Note: the PDK is modified. The flow below ran on ASAP7 with modified .lib files, in which the cells' delays, pin capacitances and power were randomly rescaled. The results are therefore not those of the original ASAP7. The other PDK files (.lef, .gds, wire RC) are unchanged.

[src/rtl/hilo_unit_if.sv]
// Pipeline-side port bundle of the HI/LO controller: the EX-stage instruction
// going in, and the stall request plus move-from result coming back.
interface hilo_unit_if;
    logic        op_valid;
    logic [2:0]  op;
    logic [31:0] rs_data;
    logic [31:0] rt_data;
    logic        stall;
    logic [31:0] rd_data;
    logic        rd_valid;

    modport master (
        output op_valid, op, rs_data, rt_data,
        input  stall, rd_data, rd_valid
    );

    modport slave (
        input  op_valid, op, rs_data, rt_data,
        output stall, rd_data, rd_valid
    );
endinterface

[src/rtl/hilo_unit.sv]
// EX-stage HI/LO controller: launches the external multi-cycle multiplier,
// captures its product into HI/LO after a fixed latency and stalls HI/LO users meanwhile.
module hilo_unit #(
    parameter int MULT_LATENCY = 32
) (
    input  logic        clk,
    input  logic        rst,
    hilo_unit_if.slave  pipe,
    output logic        mul_start,
    output logic        mul_is_signed,
    output logic [31:0] mul_a,
    output logic [31:0] mul_b,
    input  logic [63:0] mul_s,
    output logic [31:0] hi,
    output logic [31:0] lo
);
    localparam logic [2:0] OP_MULT  = 3'd0;
    localparam logic [2:0] OP_MULTU = 3'd1;
    localparam logic [2:0] OP_MFHI  = 3'd2;
    localparam logic [2:0] OP_MFLO  = 3'd3;
    localparam logic [2:0] OP_MTHI  = 3'd4;
    localparam logic [2:0] OP_MTLO  = 3'd5;

    typedef enum logic [1:0] {IDLE, LAUNCH, BUSY} state_t;

    state_t     state, state_nxt;
    logic [7:0] cnt;
    logic       accept, capture, wr_hi, wr_lo, hilo_op;

    assign hilo_op = pipe.op_valid && (pipe.op <= OP_MTLO);

    always_comb begin
        state_nxt     = state;
        accept        = 1'b0;
        capture       = 1'b0;
        wr_hi         = 1'b0;
        wr_lo         = 1'b0;
        pipe.stall    = 1'b0;
        pipe.rd_valid = 1'b0;
        pipe.rd_data  = 32'd0;
        case (state)
            IDLE: begin
                if (pipe.op_valid) begin
                    case (pipe.op)
                        OP_MULT, OP_MULTU: begin
                            accept    = 1'b1;
                            state_nxt = LAUNCH;
                        end
                        OP_MFHI: begin
                            pipe.rd_valid = 1'b1;
                            pipe.rd_data  = hi;
                        end
                        OP_MFLO: begin
                            pipe.rd_valid = 1'b1;
                            pipe.rd_data  = lo;
                        end
                        OP_MTHI: wr_hi = 1'b1;
                        OP_MTLO: wr_lo = 1'b1;
                        default: ;
                    endcase
                end
            end
            LAUNCH: begin
                pipe.stall = hilo_op;
                state_nxt  = BUSY;
            end
            BUSY: begin
                pipe.stall = hilo_op;
                // mul_s is valid on the edge that ends the cycle where cnt reads 1
                if (cnt == 8'd1) begin
                    capture   = 1'b1;
                    state_nxt = IDLE;
                end
            end
            default: state_nxt = IDLE;
        endcase
    end

    always_ff @(posedge clk) begin
        if (rst) begin
            state         <= IDLE;
            cnt           <= 8'd0;
            mul_start     <= 1'b0;
            mul_is_signed <= 1'b0;
            mul_a         <= 32'd0;
            mul_b         <= 32'd0;
            hi            <= 32'd0;
            lo            <= 32'd0;
        end else begin
            state     <= state_nxt;
            mul_start <= accept;
            if (accept) begin
                mul_a         <= pipe.rs_data;
                mul_b         <= pipe.rt_data;
                mul_is_signed <= (pipe.op == OP_MULT);
            end
            if (state == LAUNCH)
                cnt <= 8'(MULT_LATENCY);
            else if (state == BUSY)
                cnt <= cnt - 8'd1;
            if (capture) begin
                hi <= mul_s[63:32];
                lo <= mul_s[31:0];
            end
            if (wr_hi) hi <= pipe.rs_data;
            if (wr_lo) lo <= pipe.rs_data;
        end
    end
endmodule

[src/flat_wrapper.sv]
// flat-port wrapper written by rule: the top's interface ports become plain ports
module hilo_unit_flat 
#(
    parameter int MULT_LATENCY = 32
)
  (clk, rst, mul_start, mul_is_signed, mul_a, mul_b, mul_s, hi, lo, pipe_op_valid, pipe_op, pipe_rs_data, pipe_rt_data, pipe_stall, pipe_rd_data, pipe_rd_valid);
  hilo_unit_if pipe_i ();
  input  logic clk;
  input  logic rst;
  output logic mul_start;
  output logic mul_is_signed;
  output logic [31:0] mul_a;
  output logic [31:0] mul_b;
  input  logic [63:0] mul_s;
  output logic [31:0] hi;
  output logic [31:0] lo;
  input wire logic [$bits(pipe_i.op_valid)-1:0] pipe_op_valid;
  input wire logic [$bits(pipe_i.op)-1:0] pipe_op;
  input wire logic [$bits(pipe_i.rs_data)-1:0] pipe_rs_data;
  input wire logic [$bits(pipe_i.rt_data)-1:0] pipe_rt_data;
  output wire logic [$bits(pipe_i.stall)-1:0] pipe_stall;
  output wire logic [$bits(pipe_i.rd_data)-1:0] pipe_rd_data;
  output wire logic [$bits(pipe_i.rd_valid)-1:0] pipe_rd_valid;
  assign pipe_i.op_valid = pipe_op_valid;
  assign pipe_i.op = pipe_op;
  assign pipe_i.rs_data = pipe_rs_data;
  assign pipe_i.rt_data = pipe_rt_data;
  assign pipe_stall = pipe_i.stall;
  assign pipe_rd_data = pipe_i.rd_data;
  assign pipe_rd_valid = pipe_i.rd_valid;
  hilo_unit #(.MULT_LATENCY(MULT_LATENCY)) u_core (.clk(clk), .rst(rst), .pipe(pipe_i), .mul_start(mul_start), .mul_is_signed(mul_is_signed), .mul_a(mul_a), .mul_b(mul_b), .mul_s(mul_s), .hi(hi), .lo(lo));
endmodule
[config.mk]
export PLATFORM = asap7
export DESIGN_NAME = hilo_unit_flat
export DESIGN_NICKNAME = d
export VERILOG_FILES = /design/src/rtl/hilo_unit_if.sv /design/src/rtl/hilo_unit.sv /design/src/flat_wrapper.sv
export SDC_FILE = /design/constraint.sdc
export NUM_CORES = 1
export LEC_CHECK = 0
export ABC_CLOCK_PERIOD_IN_PS = 1013
export BUFFER_PORTS_ARGS = -buffer_cell BUFx4_ASAP7_75t_R
export CAP_MARGIN = 15
export CORE_ASPECT_RATIO = 0.7
export CORE_UTILIZATION = 55
export CORNER = TC
export DETAILED_ROUTE_END_ITERATION = 7
export HOLD_SLACK_MARGIN = 2.0
export PLACE_DENSITY_LB_ADDON = 0.05
export SLEW_MARGIN = 0
export SYNTH_ARGS = -nofsm -noshare
export SYNTH_HDL_FRONTEND = slang
export SYNTH_SLANG_ARGS = --single-unit
export TC_NLDM_LIB_FILES = /design/modified/asap7sc7p5t_AO_RVT_TT_nldm_211120.lib /design/modified/asap7sc7p5t_INVBUF_RVT_TT_nldm_220122.lib /design/modified/asap7sc7p5t_OA_RVT_TT_nldm_211120.lib /design/modified/asap7sc7p5t_SIMPLE_RVT_TT_nldm_211120.lib /design/modified/asap7sc7p5t_SEQ_RVT_TT_nldm_220123.lib
[constraint.sdc]
# times in ps, capacitances in fF
create_clock -name clk -period 1013 [get_ports clk]
set_input_delay 101.3 -clock clk [delete_from_list [all_inputs] [get_ports clk]]
set_output_delay 101.3 -clock clk [all_outputs]
set_load 2 [all_outputs]
[asap7_excerpts/config.mk]
# Excerpt of asap7/config.mk
# The design's config.mk overrides what is set with ?=.
export DONT_USE_CELLS          = *x1p*_ASAP7* *xp*_ASAP7*
export DONT_USE_CELLS          += SDF* ICG*
export PLACE_DENSITY ?= 0.60
export MIN_ROUTING_LAYER       ?= M2
export MIN_CLK_ROUTING_LAYER   ?= M4
export MAX_ROUTING_LAYER       ?= M7
[asap7_excerpts/tech.lef]
# Excerpt of asap7/lef/asap7_tech_1x_201209.lef
LAYER M2
  TYPE ROUTING ;
  DIRECTION HORIZONTAL ;
  WIDTH 0.018 ;
  PITCH 0.045 0.036 ;
END M2
LAYER M3
  TYPE ROUTING ;
  DIRECTION VERTICAL ;
  PITCH 0.036 ;
  WIDTH 0.018 ;
END M3
LAYER M4
  TYPE ROUTING ;
  DIRECTION HORIZONTAL ;
  PITCH 0.048 ;
  WIDTH 0.024 ;
END M4
LAYER M5
  TYPE ROUTING ;
  DIRECTION VERTICAL ;
  PITCH 0.048 ;
  WIDTH 0.024 ;
END M5
LAYER M6
  TYPE ROUTING ;
  DIRECTION HORIZONTAL ;
  PITCH 0.064 ;
  WIDTH 0.032 ;
END M6
LAYER M7
  TYPE ROUTING ;
  DIRECTION VERTICAL ;
  PITCH 0.064 ;
  WIDTH 0.032 ;
  TYPE ROUTING ;
  DIRECTION VERTICAL ;
END M7
# Excerpt of asap7/lef/asap7sc7p5t_28_R_1x_220121a.lef
SITE asap7sc7p5t
  CLASS CORE ;
  SIZE 0.054 BY 0.270 ;
END asap7sc7p5t
[asap7_excerpts/setRC.tcl]
# Excerpt of asap7/setRC.tcl
# kohm/um and fF/um, for estimates until the routed wires are extracted.
set_layer_rc -layer M2 -resistance 4.62311E-02 -capacitance 1.84542E-01
set_layer_rc -layer M3 -resistance 3.63251E-02 -capacitance 1.53955E-01
set_layer_rc -layer M4 -resistance 2.03083E-02 -capacitance 1.89434E-01
set_layer_rc -layer M5 -resistance 1.93005E-02 -capacitance 1.71593E-01
set_layer_rc -layer M6 -resistance 1.18619E-02 -capacitance 1.76146E-01
set_layer_rc -layer M7 -resistance 1.25311E-02 -capacitance 1.47030E-01
set_wire_rc -signal -resistance 3.23151E-02 -capacitance 1.73323E-01
set_wire_rc -clock -resistance 5.13971E-02 -capacitance 1.44549E-01
[asap7_excerpts/modified/cells.lib]
/* modified .lib: these are not the original PDK's values */
/* An excerpt, not the whole library; the values are the modified ones that the flow read. Cells:
   for some kinds of gate, the type with the most instances after synthesis. It also covers part of
   the worst setup path after synthesis. Delay tables are given for some arcs of that path, cut to
   the rows and columns near its slews and loads. Of an arc's conditions, only those that set its
   delay on the path are kept. Further tables are examples, with their first few index points only.
   All files have the units and conditions of the first. Everything else is left out. */
/* /design/modified/asap7sc7p5t_AO_RVT_TT_nldm_211120.lib (modified) */
library (asap7sc7p5t_AO_RVT_TT_nldm_211120) {
  delay_model : table_lookup;
  capacitive_load_unit (1,ff);
  leakage_power_unit : "1pW";
  time_unit : "1ps";
  voltage_unit : "1V";
  nom_voltage : 0.7;
  lu_table_template (delay_template_7x7_x1) {
    variable_1 : input_net_transition;
    variable_2 : total_output_net_capacitance;
  }
  cell (AO221x2_ASAP7_75t_R) {
    area : 0.16038;
    leakage_power () {
      value : 371.671;
    }
    pin (Y) {
      direction : output;
      function : "(A1 * A2) + (B1 * B2) + (C)";
      timing () {
        related_pin : "A1";
        timing_sense : positive_unate;
        timing_type : combinational;
        cell_rise (delay_template_7x7_x1) {
          index_1 ("5, 10");
          index_2 ("1.44, 2.88, 5.76");
          values ( \
            "44.7837, 50.7982, 60.7088", \
            "46.8993, 52.9016, 62.8301" \
          );
        }
      }
    }
    pin (A1) {
      direction : input;
      capacitance : 0.452496;
    }
    pin (A2) {
      direction : input;
      capacitance : 0.419649;
    }
    pin (B1) {
      direction : input;
      capacitance : 0.496857;
    }
    pin (B2) {
      direction : input;
      capacitance : 0.465327;
    }
    pin (C) {
      direction : input;
      capacitance : 0.462032;
    }
  }
}
/* /design/modified/asap7sc7p5t_INVBUF_RVT_TT_nldm_220122.lib (modified) */
library (asap7sc7p5t_INVBUF_RVT_TT_nldm_211120) {
  lu_table_template (delay_template_7x7_x1) {
    variable_1 : input_net_transition;
    variable_2 : total_output_net_capacitance;
  }
  cell (BUFx2_ASAP7_75t_R) {
    area : 0.0729;
    leakage_power () {
      value : 233.288;
    }
    pin (Y) {
      direction : output;
      function : "A";
      timing () {
        related_pin : "A";
        timing_sense : positive_unate;
        timing_type : combinational;
        cell_fall (delay_template_7x7_x1) {
          index_1 ("10, 20, 40");
          index_2 ("2.88, 5.76, 11.52, 23.04");
          values ( \
            "34.1403, 41.8775, 56.1052, 83.8434", \
            "39.4241, 47.0628, 61.4404, 89.1649", \
            "49.1298, 56.8974, 71.1824, 98.7836" \
          );
        }
      }
    }
    pin (A) {
      direction : input;
      capacitance : 0.646478;
    }
  }
  cell (BUFx3_ASAP7_75t_R) {
    area : 0.08748;
    pin (Y) {
      direction : output;
      function : "A";
      timing () {
        related_pin : "A";
        timing_sense : positive_unate;
        timing_type : combinational;
        cell_fall (delay_template_7x7_x1) {
          index_1 ("5, 10");
          index_2 ("5.76, 11.52");
          values ( \
            "33.2593, 43.0348", \
            "35.7557, 45.5644" \
          );
        }
      }
    }
    pin (A) {
      direction : input;
      capacitance : 0.761804;
    }
  }
  cell (INVx1_ASAP7_75t_R) {
    area : 0.04374;
    leakage_power () {
      value : 95.1554;
    }
    pin (Y) {
      direction : output;
      function : "!A";
      timing () {
        related_pin : "A";
        timing_sense : negative_unate;
        timing_type : combinational;
        cell_rise (delay_template_7x7_x1) {
          index_1 ("5, 10");
          index_2 ("0.72, 1.44");
          values ( \
            "8.49579, 12.1047", \
            "10.7002, 14.2876" \
          );
        }
      }
    }
    pin (A) {
      direction : input;
      capacitance : 0.731515;
    }
  }
}
/* /design/modified/asap7sc7p5t_OA_RVT_TT_nldm_211120.lib (modified) */
library (asap7sc7p5t_OA_RVT_TT_nldm_211120) {
  lu_table_template (delay_template_7x7_x1) {
    variable_1 : input_net_transition;
    variable_2 : total_output_net_capacitance;
  }
  power_lut_template (power_template_7x7_x1) {
    variable_1 : input_transition_time;
    variable_2 : total_output_net_capacitance;
  }
  cell (OA211x2_ASAP7_75t_R) {
    area : 0.11664;
    leakage_power () {
      value : 340.659;
    }
    pin (Y) {
      direction : output;
      function : "(A1 * B * C) + (A2 * B * C)";
      internal_power () {
        related_pin : "C";
        when : "(!A1 * A2 * B)";
        rise_power (power_template_7x7_x1) {
          index_1 ("5, 10");
          index_2 ("1.44, 2.88, 5.76");
          values ( \
            "0.175153, 0.180906, 0.188257", \
            "0.173318, 0.179201, 0.187057" \
          );
        }
      }
    }
    pin (A1) {
      direction : input;
      capacitance : 0.600353;
    }
    pin (A2) {
      direction : input;
      capacitance : 0.635797;
    }
    pin (B) {
      direction : input;
      capacitance : 0.484389;
    }
    pin (C) {
      direction : input;
      capacitance : 0.497478;
    }
  }
  cell (OAI22x1_ASAP7_75t_R) {
    area : 0.1458;
    pin (Y) {
      direction : output;
      function : "(!A1 * !A2) + (!B1 * !B2)";
      timing () {
        related_pin : "A2";
        timing_sense : negative_unate;
        timing_type : combinational;
        when : "(!A1 * B1 * !B2)";
        cell_rise (delay_template_7x7_x1) {
          index_1 ("20, 40, 80");
          index_2 ("0.72, 1.44, 2.88");
          values ( \
            "15.8587, 19.2634, 25.5432", \
            "20.3473, 24.9726, 32.6081", \
            "26.7653, 32.7359, 42.8878" \
          );
        }
      }
    }
    pin (A1) {
      direction : input;
      capacitance : 1.31643;
    }
    pin (A2) {
      direction : input;
      capacitance : 1.48609;
    }
    pin (B1) {
      direction : input;
      capacitance : 1.20386;
    }
    pin (B2) {
      direction : input;
      capacitance : 1.3798;
    }
  }
}
/* /design/modified/asap7sc7p5t_SIMPLE_RVT_TT_nldm_211120.lib (modified) */
library (asap7sc7p5t_SIMPLE_RVT_TT_nldm_211120) {
  lu_table_template (delay_template_7x7_x1) {
    variable_1 : input_net_transition;
    variable_2 : total_output_net_capacitance;
  }
  power_lut_template (power_template_7x7_x1) {
    variable_1 : input_transition_time;
    variable_2 : total_output_net_capacitance;
  }
  cell (AND2x2_ASAP7_75t_R) {
    area : 0.08748;
    leakage_power () {
      value : 354.993;
    }
    pin (Y) {
      direction : output;
      function : "(A * B)";
      timing () {
        related_pin : "B";
        timing_sense : positive_unate;
        timing_type : combinational;
        cell_rise (delay_template_7x7_x1) {
          index_1 ("20, 40");
          index_2 ("1.44, 2.88, 5.76");
          values ( \
            "36.1351, 41.5033, 50.937", \
            "43.7784, 49.2779, 58.8201" \
          );
        }
      }
      internal_power () {
        related_pin : "B";
        rise_power (power_template_7x7_x1) {
          index_1 ("5, 10");
          index_2 ("1.44, 2.88");
          values ( \
            "0.185603, 0.194005", \
            "0.182018, 0.190328" \
          );
        }
      }
    }
    pin (A) {
      direction : input;
      capacitance : 0.541325;
    }
    pin (B) {
      direction : input;
      capacitance : 0.589481;
    }
  }
  cell (NAND2x1_ASAP7_75t_R) {
    area : 0.08748;
    leakage_power () {
      value : 124.08;
    }
    pin (Y) {
      direction : output;
      function : "(!A) + (!B)";
      timing () {
        related_pin : "A";
        timing_sense : negative_unate;
        timing_type : combinational;
        cell_rise (delay_template_7x7_x1) {
          index_1 ("5, 10, 20");
          index_2 ("0.72, 1.44, 2.88");
          values ( \
            "9.85825, 12.6742, 18.1667", \
            "11.4879, 14.3963, 19.8704", \
            "14.9632, 17.8168, 23.3587" \
          );
        }
      }
    }
    pin (A) {
      direction : input;
      capacitance : 0.891165;
    }
    pin (B) {
      direction : input;
      capacitance : 0.891298;
    }
  }
  cell (NOR2x1_ASAP7_75t_R) {
    area : 0.08748;
    leakage_power () {
      value : 180.538;
    }
    pin (Y) {
      direction : output;
      function : "(!A * !B)";
      timing () {
        related_pin : "A";
        timing_sense : negative_unate;
        timing_type : combinational;
        cell_rise (delay_template_7x7_x1) {
          index_1 ("5, 10, 20");
          index_2 ("0.72, 1.44, 2.88");
          values ( \
            "9.68598, 12.614, 18.3823", \
            "11.2552, 14.2064, 20.0046", \
            "13.7466, 17.0305, 22.8599" \
          );
        }
      }
    }
    pin (A) {
      direction : input;
      capacitance : 1.11151;
    }
    pin (B) {
      direction : input;
      capacitance : 1.12907;
    }
  }
  cell (OR3x1_ASAP7_75t_R) {
    area : 0.08748;
    pin (Y) {
      direction : output;
      function : "(A) + (B) + (C)";
      timing () {
        related_pin : "A";
        timing_sense : positive_unate;
        timing_type : combinational;
        cell_fall (delay_template_7x7_x1) {
          index_1 ("20, 40");
          index_2 ("0.72, 1.44");
          values ( \
            "46.8563, 52.5238", \
            "55.5024, 61.298" \
          );
        }
      }
    }
    pin (A) {
      direction : input;
      capacitance : 0.68615;
    }
    pin (B) {
      direction : input;
      capacitance : 0.641552;
    }
    pin (C) {
      direction : input;
      capacitance : 0.641884;
    }
  }
  cell (OR3x2_ASAP7_75t_R) {
    area : 0.10206;
    leakage_power () {
      value : 327.393;
    }
    pin (Y) {
      direction : output;
      function : "(A) + (B) + (C)";
    }
    pin (A) {
      direction : input;
      capacitance : 0.686094;
    }
    pin (B) {
      direction : input;
      capacitance : 0.63929;
    }
    pin (C) {
      direction : input;
      capacitance : 0.673345;
    }
  }
  cell (XNOR2x2_ASAP7_75t_R) {
    area : 0.16038;
    leakage_power () {
      value : 413.94;
    }
    pin (Y) {
      direction : output;
      function : "(A * B) + (!A * !B)";
      timing () {
        related_pin : "A";
        timing_sense : positive_unate;
        timing_type : combinational;
        when : "B";
        cell_rise (delay_template_7x7_x1) {
          index_1 ("5, 10");
          index_2 ("1.44, 2.88");
          values ( \
            "38.2084, 44.6566", \
            "40.223, 46.6703" \
          );
        }
      }
    }
    pin (A) {
      direction : input;
      capacitance : 0.924022;
    }
    pin (B) {
      direction : input;
      capacitance : 0.893331;
    }
  }
}
/* /design/modified/asap7sc7p5t_SEQ_RVT_TT_nldm_220123.lib (modified) */
library (asap7sc7p5t_SEQ_RVT_TT_nldm_220123) {
  lu_table_template (delay_template_7x7) {
    variable_1 : input_net_transition;
    variable_2 : total_output_net_capacitance;
  }
  power_lut_template (passive_power_template_7x1) {
    variable_1 : input_transition_time;
  }
  cell (DFFHQNx1_ASAP7_75t_R) {
    area : 0.2916;
    leakage_power () {
      value : 287.171;
    }
    pin (QN) {
      direction : output;
      function : "IQN";
      timing () {
        related_pin : "CLK";
        timing_sense : non_unate;
        timing_type : rising_edge;
        cell_rise (delay_template_7x7) {
          index_1 ("5, 10");
          index_2 ("0.72, 1.44, 2.88");
          values ( \
            "70.3284, 77.6377, 89.5423", \
            "72.9169, 80.2345, 92.1417" \
          );
        }
      }
    }
    pin (CLK) {
      direction : input;
      capacitance : 0.441504;
      internal_power () {
        when : "(!D * !QN)";
        fall_power (passive_power_template_7x1) {
          index_1 ("5, 10, 20");
          values ( \
            "0.453331, 0.45062, 0.44596" \
          );
        }
      }
    }
    pin (D) {
      direction : input;
      capacitance : 0.519704;
    }
    ff (IQN,IQNN) {
      clocked_on : "CLK";
      next_state : "!D";
    }
  }
}
(results with the modified .lib)
Word-level counts from Yosys, hierarchy flattened
Cells that the tools add are included.
Storage, ports and cells
  register bits after elaboration: 140
  input bits: 134
  output and inout port bits: 164
  word-level logic and storage cells: 61
Operators by class
  add/sub/neg operators: 1
  order comparisons: 1
  eq/ne operators: 11
  multiplexer cells: 28
  reduce and logical (&&, ||, !) cells: 11
Operators with widths (number)
  32-bit two-way mux: 6
  32-bit one-hot mux with 2 select lines: 1
  1-bit two-way mux: 15
  6-bit two-way mux: 2
  8-bit by 1-bit == test with 1-bit output (second input constant): 1
  2-bit OR reduction: 4
  8-bit by 1-bit subtractor with 8-bit output (second input constant): 1
  3-bit by 2-bit == test with 1-bit output (second input constant): 2
  3-bit == test (second input constant): 2
  2-bit two-way mux: 3
  2-bit one-hot mux with 3 select lines: 1
  2-bit nonzero test: 3
  2-bit inequality test (second input constant): 2
  3-bit by 1-bit == test with 1-bit output (second input constant): 1
  3-bit less-or-equal comparator (second input constant): 1
  3-bit zero test: 1
  3-bit AND reduction: 1
  2-bit by 1-bit == test with 1-bit output (second input constant): 1
  2-bit == test (second input constant): 1
  2-bit zero test: 1
  2-bit by 1-bit inequality test with 1-bit output (second input constant): 1
  1-bit logical AND: 1

Longest topological paths before layout
  word-level depth: 5
  gate-level depth with buffers: 8

Worst setup path before layout
No wires, ideal clock.
  path kind: input port to output port
  from: in pipe_op[2]
  to: out pipe_rd_data[10]
  arrival time: 373.4 ps
  path slack: 538.3 ps
  stages on the path: 6
  cell sequence: BUFx3 OR3x1 BUFx2 BUFx2 OAI22x1 AND2x2
Between the ends
  cells in the longest elaborated chain, start to end: 4
  elaborated cells between the ends (all ways): 5
  classes of those cells: 2 x eq/ne; 3 x mux
RTL lines
  start, declared: line flat_wrapper.sv:18  | input wire logic [$bits(pipe_i.op)-1:0] pipe_op;
  3-bit by 2-bit == test with 1-bit output: line hilo_unit.sv:44  | case (pipe.op)
  32-bit one-hot mux with 2 select lines *: line hilo_unit.sv:44
  32-bit two-way mux *: line hilo_unit.sv:43  | if (pipe.op_valid) begin
  32-bit two-way mux *: line hilo_unit.sv:41  | case (state)
  end, declared: line flat_wrapper.sv:22  | output wire logic [$bits(pipe_i.rd_data)-1:0] pipe_rd_data;
Every way passes the cells marked *; elsewhere a longest branch is shown, timed or not.

Final worst setup path
  from: reg u_core.state[0]
  to: out pipe_rd_data[12]
Between the ends
  cells in the longest elaborated chain, start to end: 2
RTL lines
  start, declared: line hilo_unit.sv:26  | state_t state, state_nxt;
  start signal, assigned: line hilo_unit.sv:90  | state <= state_nxt;
  2-bit zero test: line hilo_unit.sv:41
  32-bit two-way mux: line hilo_unit.sv:41
Every way passes these cells.

Use of the excerpt's cells after synthesis
Instances and area
  DFFHQNx1: number 140, total area 40.824 µm²
  INVx1: number 138, total area 6.036 µm²
  OA211x2: number 129, total area 15.047 µm²
  AND2x2: number 79, total area 6.911 µm²
  BUFx2: number 74, total area 5.395 µm²
  NAND2x1: number 71, total area 6.211 µm²
  NOR2x1: number 64, total area 5.599 µm²
  OR3x2: number 38, total area 3.878 µm²
  OAI22x1: number 32, total area 4.666 µm²
  AO221x2: number 20, total area 3.208 µm²
  BUFx3: number 7, total area 0.612 µm²
  XNOR2x2: number 6, total area 0.962 µm²
  OR3x1: number 3, total area 0.262 µm²
  other types (21): number 109, total area 12.612 µm²
  all cells: number 910, total area 112.222 µm²

Cell delays on the worst setup path before layout
No wires, ideal clock.
Start of the path
  path kind: input port to output port
  input arrival: 101.3 ps
Arcs
  BUFx3: arc A to Y, edges fall to fall, slew at the input 0.0 ps, fanout 9, load 7.34 fF, cell delay 33.4 ps, arrival at the output 134.7 ps
  OR3x1: arc A to Y, edges fall to fall, slew at the input 30.7 ps, fanout 1, load 0.65 fF, cell delay 50.9 ps, arrival at the output 185.6 ps
  BUFx2: arc A to Y, edges fall to fall, slew at the input 18.7 ps, fanout 5, load 4.91 fF, cell delay 44.1 ps, arrival at the output 229.8 ps
  BUFx2: arc A to Y, edges fall to fall, slew at the input 30.8 ps, fanout 10, load 14.84 fF, cell delay 74.7 ps, arrival at the output 304.5 ps
  OAI22x1: arc A2 to Y, edges fall to rise, slew at the input 78.8 ps, fanout 1, load 0.59 fF, cell delay 25.5 ps, arrival at the output 330.0 ps
  AND2x2: arc B to Y, edges rise to rise, slew at the input 33.4 ps, fanout 1, load 2.00 fF, cell delay 43.4 ps, arrival at the output 373.4 ps
At the end point
  arrival time: 373.4 ps
  data required time: 911.7 ps
  path slack: 538.3 ps

(results with the modified .lib)
==> results.md <==
* IO buf count at 297
* GR Overflow Total at 0
* Chip Height at between 10 and 15 um
* Buf+Inv Stages, Crit Path at 1
* Startpoint types: register
* Syn nets at roughly 1000
* Area growth syn-to-layout at 33.2%
* TritonCTS clock tree: done
* Highest Clock Rate at 1510 MHz
* Failing checks: max-slew violations
* Post-synthesis simple-gate area fraction at just under 30%
* Min Tclk post-route at 664 ps
* CTS Sinks at between 100 and 150
* Total GRT Usage at between 10% and 20%
* Pwr Density at around 2600 nW/um^2
* Commonest non-fill, non-tap cell in the layout: BUFx4
* Least-Margin Pin Slew at roughly 340 ps
* Cell variety after synth at 34
* DP Area at 139 um^2
* Ys Warns at 1
* Worst min-delay path category: in2reg
* DR WL/cell at 2.36 um
* Post-CTS resize count at 0
* Row cnt at 43
* Die area at 266 um^2
* Fill cells at 1022
* Final-report hold violation count at 0
* Leakage at 0.298 uW
* Peak supply drop at roughly 1.2 mV
* Compound-cell area share of the yosys netlist at a little over a fifth
* GPL Wtd Cong at between 0.5 and 0.6
* Most frequent cells in the layout: 298 x BUFx4, 140 x DFFHQNx1, 137 x INVx1
* Mapped Avg Cell Area at approximately 0.12 um^2
* Final Cycle Share at between 60 and 70%
* Status: complete, but fails checks
* Critical Path RT at just over 900 ps
* H-Tree Depth at 4
* Area share of fa/ha/maj cells after synthesis at 0%
* Nets@finish at 1347
* Drt pass-1 iters at 4
* CP max-delay cell: AND3x2
* Clock Latency Late Sink at 140 ps
* First-pass GRT wire length at 4590 um
* HPWL after DPL at 2090 um
* Detail-routed via count per cell at roughly 7.6
* CTS root buffer: BUFx4
* Worst setup path category: reg2out
* Antenna Nets Post-Route at 0
* # diodes at 0
* Vias in the first global route at 8513
* Setup bufs post-CTS at 0
* Overall die width at between 15 and 20 um
* Unrepaired setup endpoints after global routing: false
* Detailed Route WL at 3090 um
* Starting DRT DRC Count at 310
* Share of post-route cells with drive strength above 1 at approximately 57%
* DR DRC count at 0
* Sequential-to-total area share from yosys stat at between 30% and 40%
* Largest family of logic cells by synthesized area: simple AND/OR/NAND/NOR gates
* Max incr delay on CP at between 150 and 200 ps
* Starting Density at between 50 and 60%
* CTS buffer count at 17
* Setup TNS at 0 ps
* Critical path peak fanout at 37
* Design area at approximately 150 um^2
* Crit path capture type: output pin
* Final slew viol count at between 40 and 50
* Post-synthesis xor/xnor area fraction at less than 1%
* CTS clock-pin slew for the worst setup and hold paths at ~26 ps
* CTS max path bufs at 2
* Yosys reg bits at 140
* Via count at 9930
* Final setup violation count at 0
* Max-cap violations at 0
* Relative slew slack at -6.65%
* Post-Synthesis Cell Area at around 110 um^2
* Pin count of the biggest net entering global routing at 95
* Core ar. at slightly below 200 um^2
* Cell Chain, Critical Path: AND3x2 > AND2x2 > BUFx4
* Crit path arrival time at between 500 and 600 ps
* Cells after synthesis at between 900 and 1000
* I/O pin count at 298
* Cell family with most CP delay: simple AND/OR/NAND/NOR gates
* Setup Skew at 8.09 ps
[tightest hold or removal path: cells and delay by family]
kind                   cells  cell delay (ps)
and+or+nand+nor            1               23
AOI/OAI and AO/OA          1               32
buffers and inverters      1               32
[registers in the layout, indices dropped and copies added (netlist names)]
signal	count
u_core.mul_start	1
u_core.lo	32
u_core.mul_a	32
u_core.mul_is_signed	1
u_core.cnt	8
u_core.hi	32
u_core.state	2
u_core.mul_b	32
[what timing repair did]
item                                   4_1_cts  5_1_grt
endpoints found under the hold margin       25       39
hold buffers                                25       39
setup endpoints to repair                    0        0
[cells by family after synthesis]
group                  count (synthesis)
AO/OA/AOI/OAI                        192
buffers and inverters                230
XOR/XNOR                               6
flip-flops                           140
AND/OR/NAND/NOR                      342
[per-layer routing]
| metal | track usage, % | routed length [um] |
|---|---|---|
| M6 | 0 | 0 |
| M7 | 0 | 0 |
| M5 | 5.25 | 179 |
| M4 | 7.29 | 510 |
| M2 | 32.2 | 1100 |
| M3 | 22.8 | 1310 |
[synth_stat cells (all sizes together)]
cell type / instances / area share (%)
AND4: 6 / 0.57
OA211: 129 / 13
AO32: 1 / 0.10
AND5: 42 / 4.7
BUF: 91 / 6.6
OR4: 4 / 0.39
NAND2: 71 / 5.5
AOI21: 1 / 0.10
XNOR2: 6 / 0.86
AND2: 80 / 6.3
AO21: 1 / 0.078
OA21: 2 / 0.18
OR5: 1 / 0.10
OR3: 41 / 3.7
NAND3: 1 / 0.26
AO211: 1 / 0.21
INV: 139 / 5.4
OR2: 2 / 0.16
AND3: 30 / 2.4
AO221: 25 / 3.5
OAI22: 32 / 4.2
DFFHQN: 140 / 36
NOR2: 64 / 5.0
[layout make-up]
class | instances | area (um^2) | area share [%]
clock buffer | 22 | 5.00 | 3.34
clock inverter | 10 | 0.816 | 0.546
inverter | 139 | 6.14 | 4.10
multi-input combinational | 540 | 57.9 | 38.7
sequential | 140 | 40.8 | 27.3
tap | 86 | 2.51 | 1.68
timing repair buffer | 375 | 36.3 | 24.3
[final timing paths]
check | from | endpoint | slack, ps | cells after the start
max reg2reg | u_core.state[0] | u_core.hi[21] | 411 | 4
min | mul_s[1] | u_core.lo[1] | 24 | 3
max | u_core.state[0] | pipe_rd_data[12] | 349 | 3
min reg2reg | u_core.mul_a[17] | u_core.mul_a[17] | 107 | 2
[stage by stage]
step / hold slack [ps] / utilization, % / cells / power [uW] / worst slack, ps
3_3_place_gp: 107 / 70.4 / 1216 / 211 / 366
5_1_grt: 15.9 / 75.7 / 1312 / 392 / 328
3_5_place_dp: 106 / 70.4 / 1216 / 211 / 356
4_1_cts: 2.02 / 74.3 / 1273 / 380 / 351
2_1_floorplan: 105 / - / 910 / 185 / 538
6_report: 24.3 / 75.7 / 1312 / 383 / 349
[power breakdown]
part,internal (uW),total [uW],leakage [uW],switching (uW)
Sequential,135,141,0.0387,6.09
Combinational,36.2,68.9,0.244,32.4
Clock,98.3,172,0.0148,74.1
Total,270,383,0.298,113
Note: power is estimated with default switching activity, not from simulation.
